Note: the PDK is modified. The flow below ran on ASAP7 with modified .lib files, in which the cells' delays, pin capacitances and power were randomly rescaled. The results are therefore not those of the original ASAP7. The other PDK files (.lef, .gds, wire RC) are unchanged.

`src/rtl/midi_pkg.sv`:
```
// -----------------------------------------------------------------------------
// midi_pkg
// Shared definitions for the MIDI receive path:
//   - MIDI status constants (note-off/on nibbles, system and real-time ranges)
//   - bit offsets of the 16-bit note word {on, velocity[6:0], 1'b0, note[6:0]}
//   - UART and parser state enums
//   - make_note_word(): packs the note word from its fields
// -----------------------------------------------------------------------------
package midi_pkg;

   localparam logic [3:0] MIDI_NOTE_OFF = 4'h8;
   localparam logic [3:0] MIDI_NOTE_ON  = 4'h9;
   localparam logic [7:0] MIDI_RT_MIN   = 8'hF8;
   localparam logic [7:0] MIDI_SYS_MIN  = 8'hF0;

   // Note word layout
   localparam int NOTE_ON_BIT  = 15;
   localparam int NOTE_VEL_LSB = 8;
   localparam int NOTE_KEY_LSB = 0;

   typedef enum logic [1:0] {
      UART_IDLE,
      UART_START,
      UART_DATA,
      UART_STOP
   } uart_state_t;

   typedef enum logic [1:0] {
      WAIT_STATUS,
      WAIT_D1,
      WAIT_D2
   } parser_state_t;

   function automatic logic [15:0] make_note_word(input logic       on,
                                                  input logic [6:0] velocity,
                                                  input logic [6:0] note);
      logic [15:0] w;
      w                      = '0;
      w[NOTE_ON_BIT]         = on;
      w[NOTE_VEL_LSB +: 7]   = velocity;
      w[NOTE_KEY_LSB +: 7]   = note;
      return w;
   endfunction

endpackage

```
`src/rtl/midi_rx_parser_if.sv`:
```
// -----------------------------------------------------------------------------
// midi_rx_parser_if
// Note handshake between the MIDI parser (master) and the MIDI memory
// manager (slave).
//   midi_note_out       16-bit note word of the last accepted message
//   note_for_mem        sticky "new note available" flag
//   reset_note_for_mem  level acknowledge from the consumer
// -----------------------------------------------------------------------------
interface midi_rx_parser_if;

   logic [15:0] midi_note_out;
   logic        note_for_mem;
   logic        reset_note_for_mem;

   modport master (
      output midi_note_out,
      output note_for_mem,
      input  reset_note_for_mem
   );

   modport slave (
      input  midi_note_out,
      input  note_for_mem,
      output reset_note_for_mem
   );

endinterface

```
`src/rtl/midi_uart_rx.sv`:
```
// -----------------------------------------------------------------------------
// midi_uart_rx
// 2-flop synchroniser plus 8N1 UART receiver for the MIDI line.
//   clk         system clock
//   reset       asynchronous, active-low reset
//   midi_in     raw MIDI line, idle high, asynchronous to clk
//   rx          synchronised line level
//   data_byte   last received byte (valid while byte_valid is high)
//   byte_valid  one-cycle pulse, byte received with a high stop bit
//   frame_err   one-cycle pulse, byte received with a low stop bit
// The stop bit is sampled at its middle and the FSM returns to idle at once,
// so a start bit immediately following the stop bit is still caught.
// -----------------------------------------------------------------------------
module midi_uart_rx
   import midi_pkg::*;
#(
   parameter int CLKS_PER_BIT = 1600
)(
   input  logic       clk,
   input  logic       reset,
   input  logic       midi_in,
   output logic       rx,
   output logic [7:0] data_byte,
   output logic       byte_valid,
   output logic       frame_err
);

   localparam int               CNT_W    = (CLKS_PER_BIT > 1) ? $clog2(CLKS_PER_BIT) : 1;
   localparam logic [CNT_W-1:0] CNT_LAST = CNT_W'(CLKS_PER_BIT - 1);
   localparam logic [CNT_W-1:0] CNT_HALF = CNT_W'(CLKS_PER_BIT / 2 - 1);

   logic             sync_ff1;
   logic             rx_d;
   uart_state_t      state, state_nxt;
   logic [CNT_W-1:0] cnt, cnt_nxt;
   logic [2:0]       bit_idx, bit_idx_nxt;
   logic [7:0]       shreg, shreg_nxt;
   logic             byte_valid_nxt;
   logic             frame_err_nxt;

   // The shift register only moves in DATA, so it is stable when byte_valid fires.
   assign data_byte = shreg;

   always_ff @(posedge clk or negedge reset) begin
      if (!reset) begin
         sync_ff1   <= 1'b1;
         rx         <= 1'b1;
         rx_d       <= 1'b1;
         state      <= UART_IDLE;
         cnt        <= '0;
         bit_idx    <= '0;
         shreg      <= '0;
         byte_valid <= 1'b0;
         frame_err  <= 1'b0;
      end else begin
         // NOTE: non-blocking assignments so every flop here samples the
         // pre-edge value of the others (sync_ff1 -> rx -> rx_d is a chain).
         sync_ff1   <= midi_in;
         rx         <= sync_ff1;
         rx_d       <= rx;
         state      <= state_nxt;
         cnt        <= cnt_nxt;
         bit_idx    <= bit_idx_nxt;
         shreg      <= shreg_nxt;
         byte_valid <= byte_valid_nxt;
         frame_err  <= frame_err_nxt;
      end
   end

   always_comb begin
      // NOTE: every output of this block gets a default before the case, so
      // no path leaves one unassigned and no latch is inferred.
      state_nxt      = state;
      cnt_nxt        = cnt + 1'b1;
      bit_idx_nxt    = bit_idx;
      shreg_nxt      = shreg;
      byte_valid_nxt = 1'b0;
      frame_err_nxt  = 1'b0;

      case (state)
         UART_IDLE: begin
            cnt_nxt = '0;
            if (rx_d && !rx) begin
               state_nxt = UART_START;
            end
         end

         UART_START: begin
            // Mid start bit: a line that is high again was only a glitch.
            if (cnt == CNT_HALF) begin
               cnt_nxt     = '0;
               bit_idx_nxt = '0;
               state_nxt   = rx ? UART_IDLE : UART_DATA;
            end
         end

         UART_DATA: begin
            if (cnt == CNT_LAST) begin
               cnt_nxt     = '0;
               shreg_nxt   = {rx, shreg[7:1]};   // LSB first
               bit_idx_nxt = bit_idx + 3'd1;
               if (bit_idx == 3'd7) begin
                  state_nxt = UART_STOP;
               end
            end
         end

         UART_STOP: begin
            if (cnt == CNT_LAST) begin
               cnt_nxt        = '0;
               byte_valid_nxt = rx;
               frame_err_nxt  = !rx;
               state_nxt      = UART_IDLE;
            end
         end

         default: begin
            state_nxt = UART_IDLE;
         end
      endcase
   end

endmodule

```
`src/rtl/midi_rx_parser.sv`:
```
// -----------------------------------------------------------------------------
// midi_rx_parser
// MIDI front end: receives the raw MIDI line, deserialises 8N1 bytes and
// turns Note-On / Note-Off messages (with running status) into 16-bit note
// words {on, velocity[6:0], 1'b0, note[6:0]} held under a sticky flag.
//   clk        system clock
//   reset      asynchronous, active-low reset
//   midi_in    raw MIDI line, idle high
//   rx         synchronised line level (activity LED)
//   overrun    sticky: a note completed while note_for_mem was still set
//   frame_err  one-cycle pulse on a byte with a low stop bit
//   note_if    note word / sticky flag / acknowledge to the memory manager
// -----------------------------------------------------------------------------
module midi_rx_parser
   import midi_pkg::*;
#(
   parameter int CLK_HZ = 50_000_000,
   parameter int BAUD   = 31_250
)(
   input  logic             clk,
   input  logic             reset,
   input  logic             midi_in,
   output logic             rx,
   output logic             overrun,
   output logic             frame_err,
   midi_rx_parser_if.master note_if
);

   localparam int CLKS_PER_BIT = CLK_HZ / BAUD;

   logic [7:0]    rx_byte;
   logic          byte_valid;

   parser_state_t p_state, p_state_nxt;
   logic          rs_valid, rs_valid_nxt;   // a running status is held
   logic          rs_on, rs_on_nxt;         // held status is 0x9n
   logic [6:0]    note_key, note_key_nxt;
   logic [15:0]   note_word, note_word_nxt;
   logic          note_flag, note_flag_nxt;
   logic          overrun_nxt;
   logic          complete;

   midi_uart_rx #(
      .CLKS_PER_BIT (CLKS_PER_BIT)
   ) u_uart (
      .clk        (clk),
      .reset      (reset),
      .midi_in    (midi_in),
      .rx         (rx),
      .data_byte  (rx_byte),
      .byte_valid (byte_valid),
      .frame_err  (frame_err)
   );

   assign note_if.midi_note_out = note_word;
   assign note_if.note_for_mem  = note_flag;

   always_ff @(posedge clk or negedge reset) begin
      if (!reset) begin
         p_state   <= WAIT_STATUS;
         rs_valid  <= 1'b0;
         rs_on     <= 1'b0;
         note_key  <= '0;
         note_word <= '0;
         note_flag <= 1'b0;
         overrun   <= 1'b0;
      end else begin
         p_state   <= p_state_nxt;
         rs_valid  <= rs_valid_nxt;
         rs_on     <= rs_on_nxt;
         note_key  <= note_key_nxt;
         note_word <= note_word_nxt;
         note_flag <= note_flag_nxt;
         overrun   <= overrun_nxt;
      end
   end

   always_comb begin
      p_state_nxt  = p_state;
      rs_valid_nxt = rs_valid;
      rs_on_nxt    = rs_on;
      note_key_nxt = note_key;
      complete     = 1'b0;

      // Real-time bytes (0xF8-0xFF) fall through untouched in every state.
      if (byte_valid && (rx_byte < MIDI_RT_MIN)) begin
         if (rx_byte >= MIDI_SYS_MIN) begin
            rs_valid_nxt = 1'b0;
            p_state_nxt  = WAIT_STATUS;
         end else if (rx_byte[7]) begin
            // A status byte aborts any partial message.
            if ((rx_byte[7:4] == MIDI_NOTE_ON) || (rx_byte[7:4] == MIDI_NOTE_OFF)) begin
               rs_valid_nxt = 1'b1;
               rs_on_nxt    = (rx_byte[7:4] == MIDI_NOTE_ON);
               p_state_nxt  = WAIT_D1;
            end else begin
               rs_valid_nxt = 1'b0;
               p_state_nxt  = WAIT_STATUS;
            end
         end else begin
            case (p_state)
               WAIT_STATUS: begin
                  if (rs_valid) begin
                     note_key_nxt = rx_byte[6:0];
                     p_state_nxt  = WAIT_D2;
                  end
               end
               WAIT_D1: begin
                  note_key_nxt = rx_byte[6:0];
                  p_state_nxt  = WAIT_D2;
               end
               WAIT_D2: begin
                  complete    = 1'b1;
                  p_state_nxt = WAIT_D1;
               end
               default: begin
                  p_state_nxt = WAIT_STATUS;
               end
            endcase
         end
      end

      // Handshake: a completion wins over a same-cycle acknowledge.
      note_word_nxt = note_word;
      note_flag_nxt = note_flag;
      if (complete) begin
         note_word_nxt = make_note_word(rs_on && (rx_byte[6:0] != 7'd0),
                                        rx_byte[6:0], note_key);
         note_flag_nxt = 1'b1;
      end else if (note_if.reset_note_for_mem) begin
         note_flag_nxt = 1'b0;
      end

      overrun_nxt = overrun | (complete & note_flag);
   end

endmodule

```
`src/flat_wrapper.sv`:
```
// flat-port wrapper written by rule: the top's interface ports become plain ports
module midi_rx_parser_flat import midi_pkg::*;
#(
   parameter int CLK_HZ = 50_000_000,
   parameter int BAUD   = 31_250
)
  (clk, reset, midi_in, rx, overrun, frame_err, note_if_midi_note_out, note_if_note_for_mem, note_if_reset_note_for_mem);
  midi_rx_parser_if note_if_i ();
  input  logic clk;
  input  logic reset;
  input  logic midi_in;
  output logic rx;
  output logic overrun;
  output logic frame_err;
  output wire logic [$bits(note_if_i.midi_note_out)-1:0] note_if_midi_note_out;
  output wire logic [$bits(note_if_i.note_for_mem)-1:0] note_if_note_for_mem;
  input wire logic [$bits(note_if_i.reset_note_for_mem)-1:0] note_if_reset_note_for_mem;
  assign note_if_midi_note_out = note_if_i.midi_note_out;
  assign note_if_note_for_mem = note_if_i.note_for_mem;
  assign note_if_i.reset_note_for_mem = note_if_reset_note_for_mem;
  midi_rx_parser #(.CLK_HZ(CLK_HZ), .BAUD(BAUD)) u_core (.clk(clk), .reset(reset), .midi_in(midi_in), .rx(rx), .overrun(overrun), .frame_err(frame_err), .note_if(note_if_i));
endmodule
```
`config.mk`:
```
export PLATFORM = asap7
export DESIGN_NAME = midi_rx_parser_flat
export DESIGN_NICKNAME = d
export VERILOG_FILES = /design/src/rtl/midi_pkg.sv /design/src/rtl/midi_rx_parser_if.sv /design/src/rtl/midi_uart_rx.sv /design/src/rtl/midi_rx_parser.sv /design/src/flat_wrapper.sv
export SDC_FILE = /design/constraint.sdc
export NUM_CORES = 1
export LEC_CHECK = 0
export BUFFER_PORTS_ARGS = -buffer_cell BUFx2_ASAP7_75t_R
export CAP_MARGIN = 20
export CORE_MARGIN = 1.5
export CORE_UTILIZATION = 45
export CORNER = WC
export DETAILED_ROUTE_END_ITERATION = 8
export PLACE_DENSITY_LB_ADDON = 0.08
export SYNTH_ARGS = -nofsm -noshare
export SYNTH_HDL_FRONTEND = slang
export SYNTH_SLANG_ARGS = --single-unit
export WC_NLDM_LIB_FILES = /design/modified/asap7sc7p5t_AO_RVT_SS_nldm_211120.lib /design/modified/asap7sc7p5t_INVBUF_RVT_SS_nldm_220122.lib /design/modified/asap7sc7p5t_OA_RVT_SS_nldm_211120.lib /design/modified/asap7sc7p5t_SIMPLE_RVT_SS_nldm_211120.lib /design/modified/asap7sc7p5t_SEQ_RVT_SS_nldm_220123.lib
```
`constraint.sdc`:
```
# times in ps, capacitances in fF
create_clock -name clk -period 860 [get_ports clk]
set_input_delay 215 -clock clk [delete_from_list [all_inputs] [get_ports clk]]
set_output_delay 215 -clock clk [all_outputs]
set_load 0.5 [all_outputs]
```
`asap7_excerpts/config.mk`:
```
# Excerpt of asap7/config.mk
# A value set with ?= is a default, which the design's own settings replace.
export DONT_USE_CELLS          = *x1p*_ASAP7* *xp*_ASAP7*
export DONT_USE_CELLS          += SDF* ICG*
export IO_PLACER_H             ?= M4
export IO_PLACER_V             ?= M5
export MIN_ROUTING_LAYER       ?= M2
export MIN_CLK_ROUTING_LAYER   ?= M4
export MAX_ROUTING_LAYER       ?= M7
```
`asap7_excerpts/tech.lef`:
```
# Excerpt of asap7/lef/asap7_tech_1x_201209.lef
LAYER M2
  TYPE ROUTING ;
  DIRECTION HORIZONTAL ;
  WIDTH 0.018 ;
  PITCH 0.045 0.036 ;
END M2
LAYER M3
  TYPE ROUTING ;
  DIRECTION VERTICAL ;
  PITCH 0.036 ;
  WIDTH 0.018 ;
END M3
LAYER M4
  TYPE ROUTING ;
  DIRECTION HORIZONTAL ;
  PITCH 0.048 ;
  WIDTH 0.024 ;
END M4
LAYER M5
  TYPE ROUTING ;
  DIRECTION VERTICAL ;
  PITCH 0.048 ;
  WIDTH 0.024 ;
END M5
LAYER M6
  TYPE ROUTING ;
  DIRECTION HORIZONTAL ;
  PITCH 0.064 ;
  WIDTH 0.032 ;
END M6
LAYER M7
  TYPE ROUTING ;
  DIRECTION VERTICAL ;
  PITCH 0.064 ;
  WIDTH 0.032 ;
  TYPE ROUTING ;
  DIRECTION VERTICAL ;
END M7
# Excerpt of asap7/lef/asap7sc7p5t_28_R_1x_220121a.lef
SITE asap7sc7p5t
  CLASS CORE ;
  SIZE 0.054 BY 0.270 ;
END asap7sc7p5t
```
`asap7_excerpts/setRC.tcl`:
```
# Excerpt of asap7/setRC.tcl
# Resistance in kohm and capacitance in fF, per um of wire. Final timing uses extracted values instead.
set_layer_rc -layer M2 -resistance 4.62311E-02 -capacitance 1.84542E-01
set_layer_rc -layer M3 -resistance 3.63251E-02 -capacitance 1.53955E-01
set_layer_rc -layer M4 -resistance 2.03083E-02 -capacitance 1.89434E-01
set_layer_rc -layer M5 -resistance 1.93005E-02 -capacitance 1.71593E-01
set_layer_rc -layer M6 -resistance 1.18619E-02 -capacitance 1.76146E-01
set_layer_rc -layer M7 -resistance 1.25311E-02 -capacitance 1.47030E-01
set_wire_rc -signal -resistance 3.23151E-02 -capacitance 1.73323E-01
set_wire_rc -clock -resistance 5.13971E-02 -capacitance 1.44549E-01
```
`asap7_excerpts/modified/cells.lib`:
```
/* modified .lib (not the original values) */
/* Excerpt of the modified library that the flow read. Cells: for some kinds of gate, the type with
   the most total area after synthesis. It also covers part of the worst setup path after layout.
   Some of that path's arcs have their delay table, with only the index points near the path's slews
   and loads. Of an arc's conditions, only those that set its delay on the path are kept. The other
   tables are samples, cut to their first index points. All files have the units and conditions of
   the first. Everything else is left out. */
/* /design/modified/asap7sc7p5t_AO_RVT_SS_nldm_211120.lib (modified) */
library (asap7sc7p5t_AO_RVT_SS_nldm_211120) {
  delay_model : table_lookup;
  capacitive_load_unit (1,ff);
  leakage_power_unit : "1pW";
  time_unit : "1ps";
  voltage_unit : "1V";
  nom_voltage : 0.63;
  lu_table_template (delay_template_7x7_x1) {
    variable_1 : input_net_transition;
    variable_2 : total_output_net_capacitance;
  }
  cell (AOI21x1_ASAP7_75t_R) {
    area : 0.11664;
    leakage_power () {
      value : 3147.26;
    }
    pin (Y) {
      direction : output;
      function : "(!A1 * !B) + (!A2 * !B)";
      timing () {
        related_pin : "B";
        timing_sense : negative_unate;
        timing_type : combinational;
        when : "(A1 * !A2)";
        cell_rise (delay_template_7x7_x1) {
          index_1 ("10, 20, 40");
          index_2 ("0.72, 1.44");
          values ( \
            "22.4201, 28.8849", \
            "26.4917, 32.8985", \
            "33.4491, 41.2857" \
          );
        }
      }
    }
    pin (A1) {
      direction : input;
      capacitance : 0.813265;
    }
    pin (A2) {
      direction : input;
      capacitance : 0.699428;
    }
    pin (B) {
      direction : input;
      capacitance : 0.842417;
    }
  }
}
/* /design/modified/asap7sc7p5t_INVBUF_RVT_SS_nldm_220122.lib (modified) */
library (asap7sc7p5t_INVBUF_RVT_SS_nldm_211120) {
  lu_table_template (delay_template_7x7_x1) {
    variable_1 : input_net_transition;
    variable_2 : total_output_net_capacitance;
  }
  cell (BUFx2_ASAP7_75t_R) {
    area : 0.0729;
    leakage_power () {
      value : 3941.53;
    }
    pin (Y) {
      direction : output;
      function : "A";
      timing () {
        related_pin : "A";
        timing_sense : positive_unate;
        timing_type : combinational;
        cell_rise (delay_template_7x7_x1) {
          index_1 ("5, 10");
          index_2 ("1.44, 2.88");
          values ( \
            "23.919, 29.1107", \
            "25.7781, 30.9931" \
          );
        }
      }
    }
    pin (A) {
      direction : input;
      capacitance : 0.491305;
    }
  }
  cell (INVx1_ASAP7_75t_R) {
    area : 0.04374;
    leakage_power () {
      value : 926.377;
    }
    pin (Y) {
      direction : output;
      function : "!A";
      timing () {
        related_pin : "A";
        timing_sense : negative_unate;
        timing_type : combinational;
        cell_rise (delay_template_7x7_x1) {
          index_1 ("5, 10");
          index_2 ("0.72, 1.44");
          values ( \
            "15.0034, 22.0812", \
            "17.6753, 24.8019" \
          );
        }
      }
    }
    pin (A) {
      direction : input;
      capacitance : 0.654006;
    }
  }
}
/* /design/modified/asap7sc7p5t_OA_RVT_SS_nldm_211120.lib (modified) */
library (asap7sc7p5t_OA_RVT_SS_nldm_211120) {
  lu_table_template (delay_template_7x7_x1) {
    variable_1 : input_net_transition;
    variable_2 : total_output_net_capacitance;
  }
  power_lut_template (power_template_7x7_x1) {
    variable_1 : input_transition_time;
    variable_2 : total_output_net_capacitance;
  }
  cell (OA21x2_ASAP7_75t_R) {
    area : 0.10206;
    leakage_power () {
      value : 3394.12;
    }
    pin (Y) {
      direction : output;
      function : "(A1 * B) + (A2 * B)";
      timing () {
        related_pin : "A1";
        timing_sense : positive_unate;
        timing_type : combinational;
        cell_rise (delay_template_7x7_x1) {
          index_1 ("5, 10, 20");
          index_2 ("1.44, 2.88, 5.76");
          values ( \
            "25.0638, 29.8796, 38.2851", \
            "26.3346, 31.157, 39.5653", \
            "29.2, 33.9995, 42.4141" \
          );
        }
      }
      internal_power () {
        related_pin : "B";
        when : "(!A1 * A2)";
        rise_power (power_template_7x7_x1) {
          index_1 ("5, 10");
          index_2 ("1.44, 2.88, 5.76");
          values ( \
            "0.137654, 0.143701, 0.149335", \
            "0.135728, 0.141562, 0.147293" \
          );
        }
      }
    }
    pin (A1) {
      direction : input;
      capacitance : 0.451444;
    }
    pin (A2) {
      direction : input;
      capacitance : 0.477773;
    }
    pin (B) {
      direction : input;
      capacitance : 0.467815;
    }
  }
}
/* /design/modified/asap7sc7p5t_SIMPLE_RVT_SS_nldm_211120.lib (modified) */
library (asap7sc7p5t_SIMPLE_RVT_SS_nldm_211120) {
  lu_table_template (delay_template_7x7_x1) {
    variable_1 : input_net_transition;
    variable_2 : total_output_net_capacitance;
  }
  power_lut_template (power_template_7x7_x1) {
    variable_1 : input_transition_time;
    variable_2 : total_output_net_capacitance;
  }
  cell (AND2x2_ASAP7_75t_R) {
    area : 0.08748;
    leakage_power () {
      value : 4223.32;
    }
    pin (Y) {
      direction : output;
      function : "(A * B)";
      timing () {
        related_pin : "B";
        timing_sense : positive_unate;
        timing_type : combinational;
        cell_fall (delay_template_7x7_x1) {
          index_1 ("80, 160, 320");
          index_2 ("1.44, 2.88");
          values ( \
            "69.7486, 76.5002", \
            "90.2229, 97.4882", \
            "117.292, 125.554" \
          );
        }
      }
    }
    pin (A) {
      direction : input;
      capacitance : 0.393796;
    }
    pin (B) {
      direction : input;
      capacitance : 0.431541;
    }
  }
  cell (NAND2x1_ASAP7_75t_R) {
    area : 0.08748;
    leakage_power () {
      value : 1427.86;
    }
    pin (Y) {
      direction : output;
      function : "(!A) + (!B)";
      timing () {
        related_pin : "A";
        timing_sense : negative_unate;
        timing_type : combinational;
        cell_rise (delay_template_7x7_x1) {
          index_1 ("5, 10, 20");
          index_2 ("0.72, 1.44");
          values ( \
            "22.9462, 30.2222", \
            "25.4667, 32.8051", \
            "30.8897, 38.1836" \
          );
        }
      }
      internal_power () {
        related_pin : "B";
        rise_power (power_template_7x7_x1) {
          index_1 ("5, 10");
          index_2 ("0.72, 1.44, 2.88");
          values ( \
            "0.136254, 0.140516, 0.143616", \
            "0.130658, 0.135994, 0.13969" \
          );
        }
      }
    }
    pin (A) {
      direction : input;
      capacitance : 0.850907;
    }
    pin (B) {
      direction : input;
      capacitance : 0.850488;
    }
  }
  cell (NOR2x1_ASAP7_75t_R) {
    area : 0.08748;
    leakage_power () {
      value : 2569.81;
    }
    pin (Y) {
      direction : output;
      function : "(!A * !B)";
      timing () {
        related_pin : "A";
        timing_sense : negative_unate;
        timing_type : combinational;
        cell_rise (delay_template_7x7_x1) {
          index_1 ("5, 10, 20");
          index_2 ("0.72, 1.44");
          values ( \
            "17.2914, 23.0576", \
            "19.3152, 25.1241", \
            "22.8187, 28.671" \
          );
        }
      }
    }
    pin (A) {
      direction : input;
      capacitance : 1.03423;
    }
    pin (B) {
      direction : input;
      capacitance : 1.05122;
    }
  }
  cell (OR2x2_ASAP7_75t_R) {
    area : 0.08748;
    pin (Y) {
      direction : output;
      function : "(A) + (B)";
      timing () {
        related_pin : "B";
        timing_sense : positive_unate;
        timing_type : combinational;
        cell_fall (delay_template_7x7_x1) {
          index_1 ("40, 80, 160, 320");
          index_2 ("1.44, 2.88");
          values ( \
            "64.8521, 72.3299", \
            "79.1012, 86.9136", \
            "97.9343, 106.187", \
            "121.611, 130.718" \
          );
        }
      }
    }
    pin (A) {
      direction : input;
      capacitance : 0.463573;
    }
    pin (B) {
      direction : input;
      capacitance : 0.477085;
    }
  }
  cell (OR3x1_ASAP7_75t_R) {
    area : 0.08748;
    leakage_power () {
      value : 1766.56;
    }
    pin (Y) {
      direction : output;
      function : "(A) + (B) + (C)";
      timing () {
        related_pin : "C";
        timing_sense : positive_unate;
        timing_type : combinational;
        cell_fall (delay_template_7x7_x1) {
          index_1 ("40, 80");
          index_2 ("5.76, 11.52");
          values ( \
            "115.189, 156.381", \
            "124.527, 165.845" \
          );
        }
      }
    }
    pin (A) {
      direction : input;
      capacitance : 0.538195;
    }
    pin (B) {
      direction : input;
      capacitance : 0.500685;
    }
    pin (C) {
      direction : input;
      capacitance : 0.501196;
    }
  }
  cell (OR5x1_ASAP7_75t_R) {
    area : 0.11664;
    pin (Y) {
      direction : output;
      function : "(A) + (B) + (C) + (D) + (E)";
      timing () {
        related_pin : "E";
        timing_sense : positive_unate;
        timing_type : combinational;
        cell_fall (delay_template_7x7_x1) {
          index_1 ("10, 20, 40");
          index_2 ("1.44, 2.88");
          values ( \
            "113.61, 129.737", \
            "116.344, 132.438", \
            "120.779, 136.915" \
          );
        }
      }
    }
    pin (A) {
      direction : input;
      capacitance : 0.473397;
    }
    pin (B) {
      direction : input;
      capacitance : 0.426044;
    }
    pin (C) {
      direction : input;
      capacitance : 0.42453;
    }
    pin (D) {
      direction : input;
      capacitance : 0.425785;
    }
    pin (E) {
      direction : input;
      capacitance : 0.462237;
    }
  }
  cell (TIEHIx1_ASAP7_75t_R) {
    area : 0.04374;
    leakage_power () {
      value : 1.33165;
    }
    pin (H) {
      direction : output;
      function : "1";
    }
  }
  cell (XOR2x2_ASAP7_75t_R) {
    area : 0.16038;
    leakage_power () {
      value : 3423.19;
    }
    pin (Y) {
      direction : output;
      function : "(A * !B) + (!A * B)";
      timing () {
        related_pin : "A";
        timing_sense : positive_unate;
        timing_type : combinational;
        when : "!B";
        cell_rise (delay_template_7x7_x1) {
          index_1 ("5, 10, 20");
          index_2 ("1.44, 2.88, 5.76");
          values ( \
            "32.3966, 38.3846, 48.7019", \
            "33.8251, 39.8003, 50.1103", \
            "36.2859, 42.2609, 52.5543" \
          );
        }
      }
    }
    pin (A) {
      direction : input;
      capacitance : 0.889618;
    }
    pin (B) {
      direction : input;
      capacitance : 0.946214;
    }
  }
}
/* /design/modified/asap7sc7p5t_SEQ_RVT_SS_nldm_220123.lib (modified) */
library (asap7sc7p5t_SEQ_RVT_SS_nldm_220123) {
  lu_table_template (delay_template_7x7) {
    variable_1 : input_net_transition;
    variable_2 : total_output_net_capacitance;
  }
  power_lut_template (passive_power_template_7x1) {
    variable_1 : input_transition_time;
  }
  cell (DFFASRHQNx1_ASAP7_75t_R) {
    area : 0.37908;
    leakage_power () {
      value : 4685.14;
    }
    pin (QN) {
      direction : output;
      function : "IQN";
      timing () {
        related_pin : "CLK";
        timing_sense : non_unate;
        timing_type : rising_edge;
        cell_fall (delay_template_7x7) {
          index_1 ("40, 80");
          index_2 ("2.88, 5.76, 11.52");
          values ( \
            "124.491, 146.459, 181.467", \
            "136.318, 158.309, 193.321" \
          );
        }
      }
    }
    pin (CLK) {
      direction : input;
      capacitance : 0.48606;
      internal_power () {
        when : "(!D * !RESETN * !SETN * !QN)";
        rise_power (passive_power_template_7x1) {
          index_1 ("5, 10");
          values ( \
            "0.148588, 0.147487" \
          );
        }
      }
    }
    pin (D) {
      direction : input;
      capacitance : 0.591148;
    }
    pin (RESETN) {
      direction : input;
      capacitance : 0.788508;
    }
    pin (SETN) {
      direction : input;
      capacitance : 1.14958;
    }
    ff (IQN,IQNN) {
      clear : "!SETN";
      clocked_on : "CLK";
      next_state : "!D";
      preset : "!RESETN";
    }
  }
}
```
The following results are with the modified .lib, not the original.
## The excerpt's cells in the synthesized netlist

Cells by type:

| library cell | count | area of all instances (um2) |
|---|---|---|
| DFFASRHQNx1 | 57 | 21.608 |
| OA21x2 | 25 | 2.552 |
| NAND2x1 | 28 | 2.449 |
| INVx1 | 34 | 1.487 |
| AOI21x1 | 12 | 1.400 |
| AND2x2 | 12 | 1.050 |
| OR3x1 | 12 | 1.050 |
| BUFx2 | 14 | 1.021 |
| OR5x1 | 5 | 0.583 |
| XOR2x2 | 3 | 0.481 |
| NOR2x1 | 5 | 0.437 |
| OR2x2 | 2 | 0.175 |
| TIEHIx1 | 1 | 0.044 |
| other types (13) | 49 | 5.307 |
| total | 259 | 39.643 |

## Cell delays on the worst setup path of the routed design

Loads are pin plus wire capacitance. Wire resistance can move a delay away from a plain table lookup.

| start of the path | value |
|---|---|
| kind | reg2reg |
| launch clock arrival | 91.3 ps |

Arc by arc:

| library cell | pins | edge in and out | wire delay to the input (ps) | input transition (ps) | fanout | load capacitance (fF) | cell delay (ps) |
|---|---|---|---|---|---|---|---|
| DFFASRHQNx1 | CLK -> QN | rise -> fall | 0.0 | 49.5 | 8 | 6.26 | 152.0 |
| OR2x2 | B -> Y | fall -> fall | 0.5 | 100.4 | 1 | 0.52 | 78.8 |
| OR5x1 | E -> Y | fall -> fall | 0.0 | 23.5 | 4 | 2.77 | 131.9 |
| OR3x1 | C -> Y | fall -> fall | 0.3 | 71.1 | 11 | 8.56 | 141.7 |
| AND2x2 | B -> Y | fall -> fall | 1.6 | 148.2 | 1 | 0.94 | 84.7 |
| AOI21x1 | B -> Y | fall -> rise | 0.1 | 24.9 | 1 | 0.73 | 28.3 |

| end of the path | value |
|---|---|
| arrival time | 711.2 ps |
| required time | 914.3 ps |
| setup slack | 203.1 ps |

The following results are with the modified .lib, not the original.
==> results.md <==
- Die H: 12.4 um
- Post-Synthesis Cells: 259
- Largest net degree at the start of global routing: 58
- DP HPWL: 441 um
- Worst R2R Path Depth: 5
- Die width: 12.4 um
- TritonCTS buffer count: 9
- Leak Pwr: 740 nW
- CTS hold repair buffers: 0
- Critical path destination: u_core.u_uart.data_byte[0]
- Setup violators final: 0
- # fillers: 457
- Tmin final: 657 ps
- Total track usage: 0.0538
- Drt first pass iters: 2
- Clk slew on worst S/H paths: 49 ps
- Fin cells: 407
- DP Area: 44.6 um2
- Fmax: 1520 MHz
- Overall power: 0.0802 mW
- Count of unique library cells instantiated by Yosys: 26
- Most frequent cells in the layout: 57 x DFFASRHQNx1, 57 x TIEHIx1, 34 x INVx1, 30 x BUFx2, 28 x NAND2x1
- Post-synthesis sequential area ratio: 0.545
- Final Util: 0.534
- DIE AREA: 153 um2
- Yosys reg bits: 57
- WS Path Type: reg -> reg
- Via count: 2440
- Relative slew slack: 0.391
- Psw: 0.0351 mW
- Worst path arrival time: 711 ps
- Slack of the critical path: 203 ps
- Crit share post-route: 0.764
- Post-cts gate resize count: 0
- Area of the multi-input gates: 15.1 um2
- Outcome: finished, final reports clean
- Setup crit start: u_core.u_uart.cnt[5]
- Pre-CTS setup slack: 212 ps
- M3 routed WL: 320 um
- Post-DRT Antenna Nets: 0
- IO buf count: 22
- CP startpoint kind: register
- Critical path fanouts, max: 11
- Ratio of cells with drive above 1 in the final layout: 0.263
- Sw Ratio: 0.438
- Vias in the first global route: 2273
- CP peak stage delay: 152 ps
- Starting DRT DRC Count: 72
- M2 wire length: 242 um
- GRT overflow: 0
- Area delta synth->final: 15.5%
- Reg power frac: 0.406
- Starting density of the core: 0.462
- CTS tree: done
- H-tree levels: 3
- Pwr Density: 1750 nW/um2
- Fin area: 45.8 um2
- Max_cap viols: 0
- Hold WS: 82.1 ps
- Final wirelength: 634 um
- Worst r2r dst: u_core.u_uart.data_byte[0]
- Clock Power Share: 0.432
- Placed insts: 391
- Core area: 85.8 um2
- Hold WC Path Type: reg -> reg
- I/O pins: 24
- Placer congestion estimate: 0.518
- Cell Rows: 34
- VDD IR max: 0.000567 V
- Critical Path RT: 914 ps
- Clock Tree Buf Depth: 2
- Skew-Pair Late Insertion Delay: 93 ps
- Fin Setup TNS: 0 ps
- Area of the mapped netlist: 39.6 um2
- First-pass GRT wire length: 1060 um
- Count of pins over their slew limit: 0
- CP endpoint kind: register
- R2R Setup Slk: 203 ps
- Reg area: 21.6 um2
- Final hold vios: 0
- RSZ-0062 raised after global routing: no
- Clk_skew: 9.33 ps
- Pint: 0.0443 mW
- Combinational share of power: 0.162
- Worst path slowest cell: DFFASRHQNx1
- Wire length per cell: 1.56 um
- DR DRC count: 0
- Inserted Diodes: 0
- Routed wl M4: 52 um
- Nets: 338
- Crit path cell chain: OR2x2, OR5x1, OR3x1, AND2x2, AOI21x1
- YS warnings: 1
- Actual slew at the worst max-slew pin: 195 ps
- Average size of a mapped cell: 0.153 um2
- Post-CTS Setup Inserts: 0
- CTS root buffer: BUFx2
- Via-per-instance ratio: 6.00
- Clk sinks: 57
- Reg2reg start: u_core.u_uart.cnt[5]
area by class of cell:
cell class / instances / area share
clock buffer: 10 / 0.0169
clock inverter: 6 / 0.00860
inverter: 34 / 0.0325
multi-input combinational: 150 / 0.331
sequential: 57 / 0.472
tap: 68 / 0.0433
tie: 58 / 0.0554
timing repair buffer: 24 / 0.0404
metal layers:
metal / track usage / share of wire
M7: 0 / 0
M6: 0 / 0
M5: 0.0210 / 0.032
M4: 0.0183 / 0.082
M3: 0.107 / 0.50
M2: 0.118 / 0.38
cell usage after synthesis:
cell / count / area, um2
TIELOx1: 1 / 0.0437
AND5x1: 2 / 0.233
AND3x1: 10 / 0.875
AOI21x1: 12 / 1.40
DFFASRHQNx1: 57 / 21.6
AOI22x1: 1 / 0.146
AND2x2: 12 / 1.05
OA21x2: 25 / 2.55
OR4x1: 7 / 0.714
OR3x1: 12 / 1.05
AND4x1: 4 / 0.408
OR5x1: 5 / 0.583
XOR2x2: 3 / 0.481
INVx1: 34 / 1.49
XNOR2x2: 2 / 0.321
NOR2x1: 5 / 0.437
BUFx6f: 2 / 0.292
OAI21x1: 7 / 0.816
AO21x1: 7 / 0.612
OA211x2: 1 / 0.117
OR2x2: 2 / 0.175
OAI22x1: 1 / 0.146
BUFx2: 14 / 1.02
NAND2x1: 28 / 2.45
TIEHIx1: 1 / 0.0437
AND2x4: 4 / 0.583
worst min-delay path by stage:
stage,cells past startpoint,slack (ps),start,end
after floorplan,1,81,u_core.note_if.midi_note_out[15],u_core.note_if.midi_note_out[15]
after global placement,1,82,u_core.u_uart.sync_ff1,u_core.u_uart.rx
after detailed placement,1,83,u_core.u_uart.sync_ff1,u_core.u_uart.rx
after CTS,1,81,u_core.u_uart.sync_ff1,u_core.u_uart.rx
after global routing,1,85,u_core.note_if.midi_note_out[15],u_core.note_if.midi_note_out[15]
final,1,82,u_core.note_if.note_for_mem,u_core.note_if.note_for_mem
kinds of logic (layout without fill, tap and decap cells):
logic type / Yosys count / after routing / synth area share
AO/OA/AOI/OAI: 54 / 54 / 0.146
XOR/XNOR: 5 / 5 / 0.0202
buffers and inverters: 50 / 74 / 0.0706
flip-flops: 57 / 57 / 0.545
other: 2 / 58 / 0.00221
AND/OR/NAND/NOR: 91 / 91 / 0.216
registers in the layout, indices dropped and copies added, names as in the netlist, 2 cells and up:
register                      cells
u_core.u_uart.bit_idx             3
u_core.u_uart.state               2
u_core.note_if.midi_note_out     15
u_core.u_uart.cnt                11
u_core.note_key                   7
u_core.p_state                    2
u_core.u_uart.data_byte           8
power by group through the flow:
stage | sequential, mW | combinational, mW | clock (mW)
global placement | 0.0333 | 0.0129 | 0
finish | 0.0326 | 0.0130 | 0.0347
floorplan | 0.0324 | 0.0116 | 0
CTS | 0.0325 | 0.0130 | 0.0354
global route | 0.0329 | 0.0139 | 0.0377
detailed placement | 0.0334 | 0.0129 | 0
critical path: cells and delay by family (launching register included):
kind	cells	cell delay (ps)
AND/OR/NAND/NOR	4	437
flip-flops	1	152
AO/OA/AOI/OAI	1	28
Note: power is estimated with default switching activity, not from simulation.
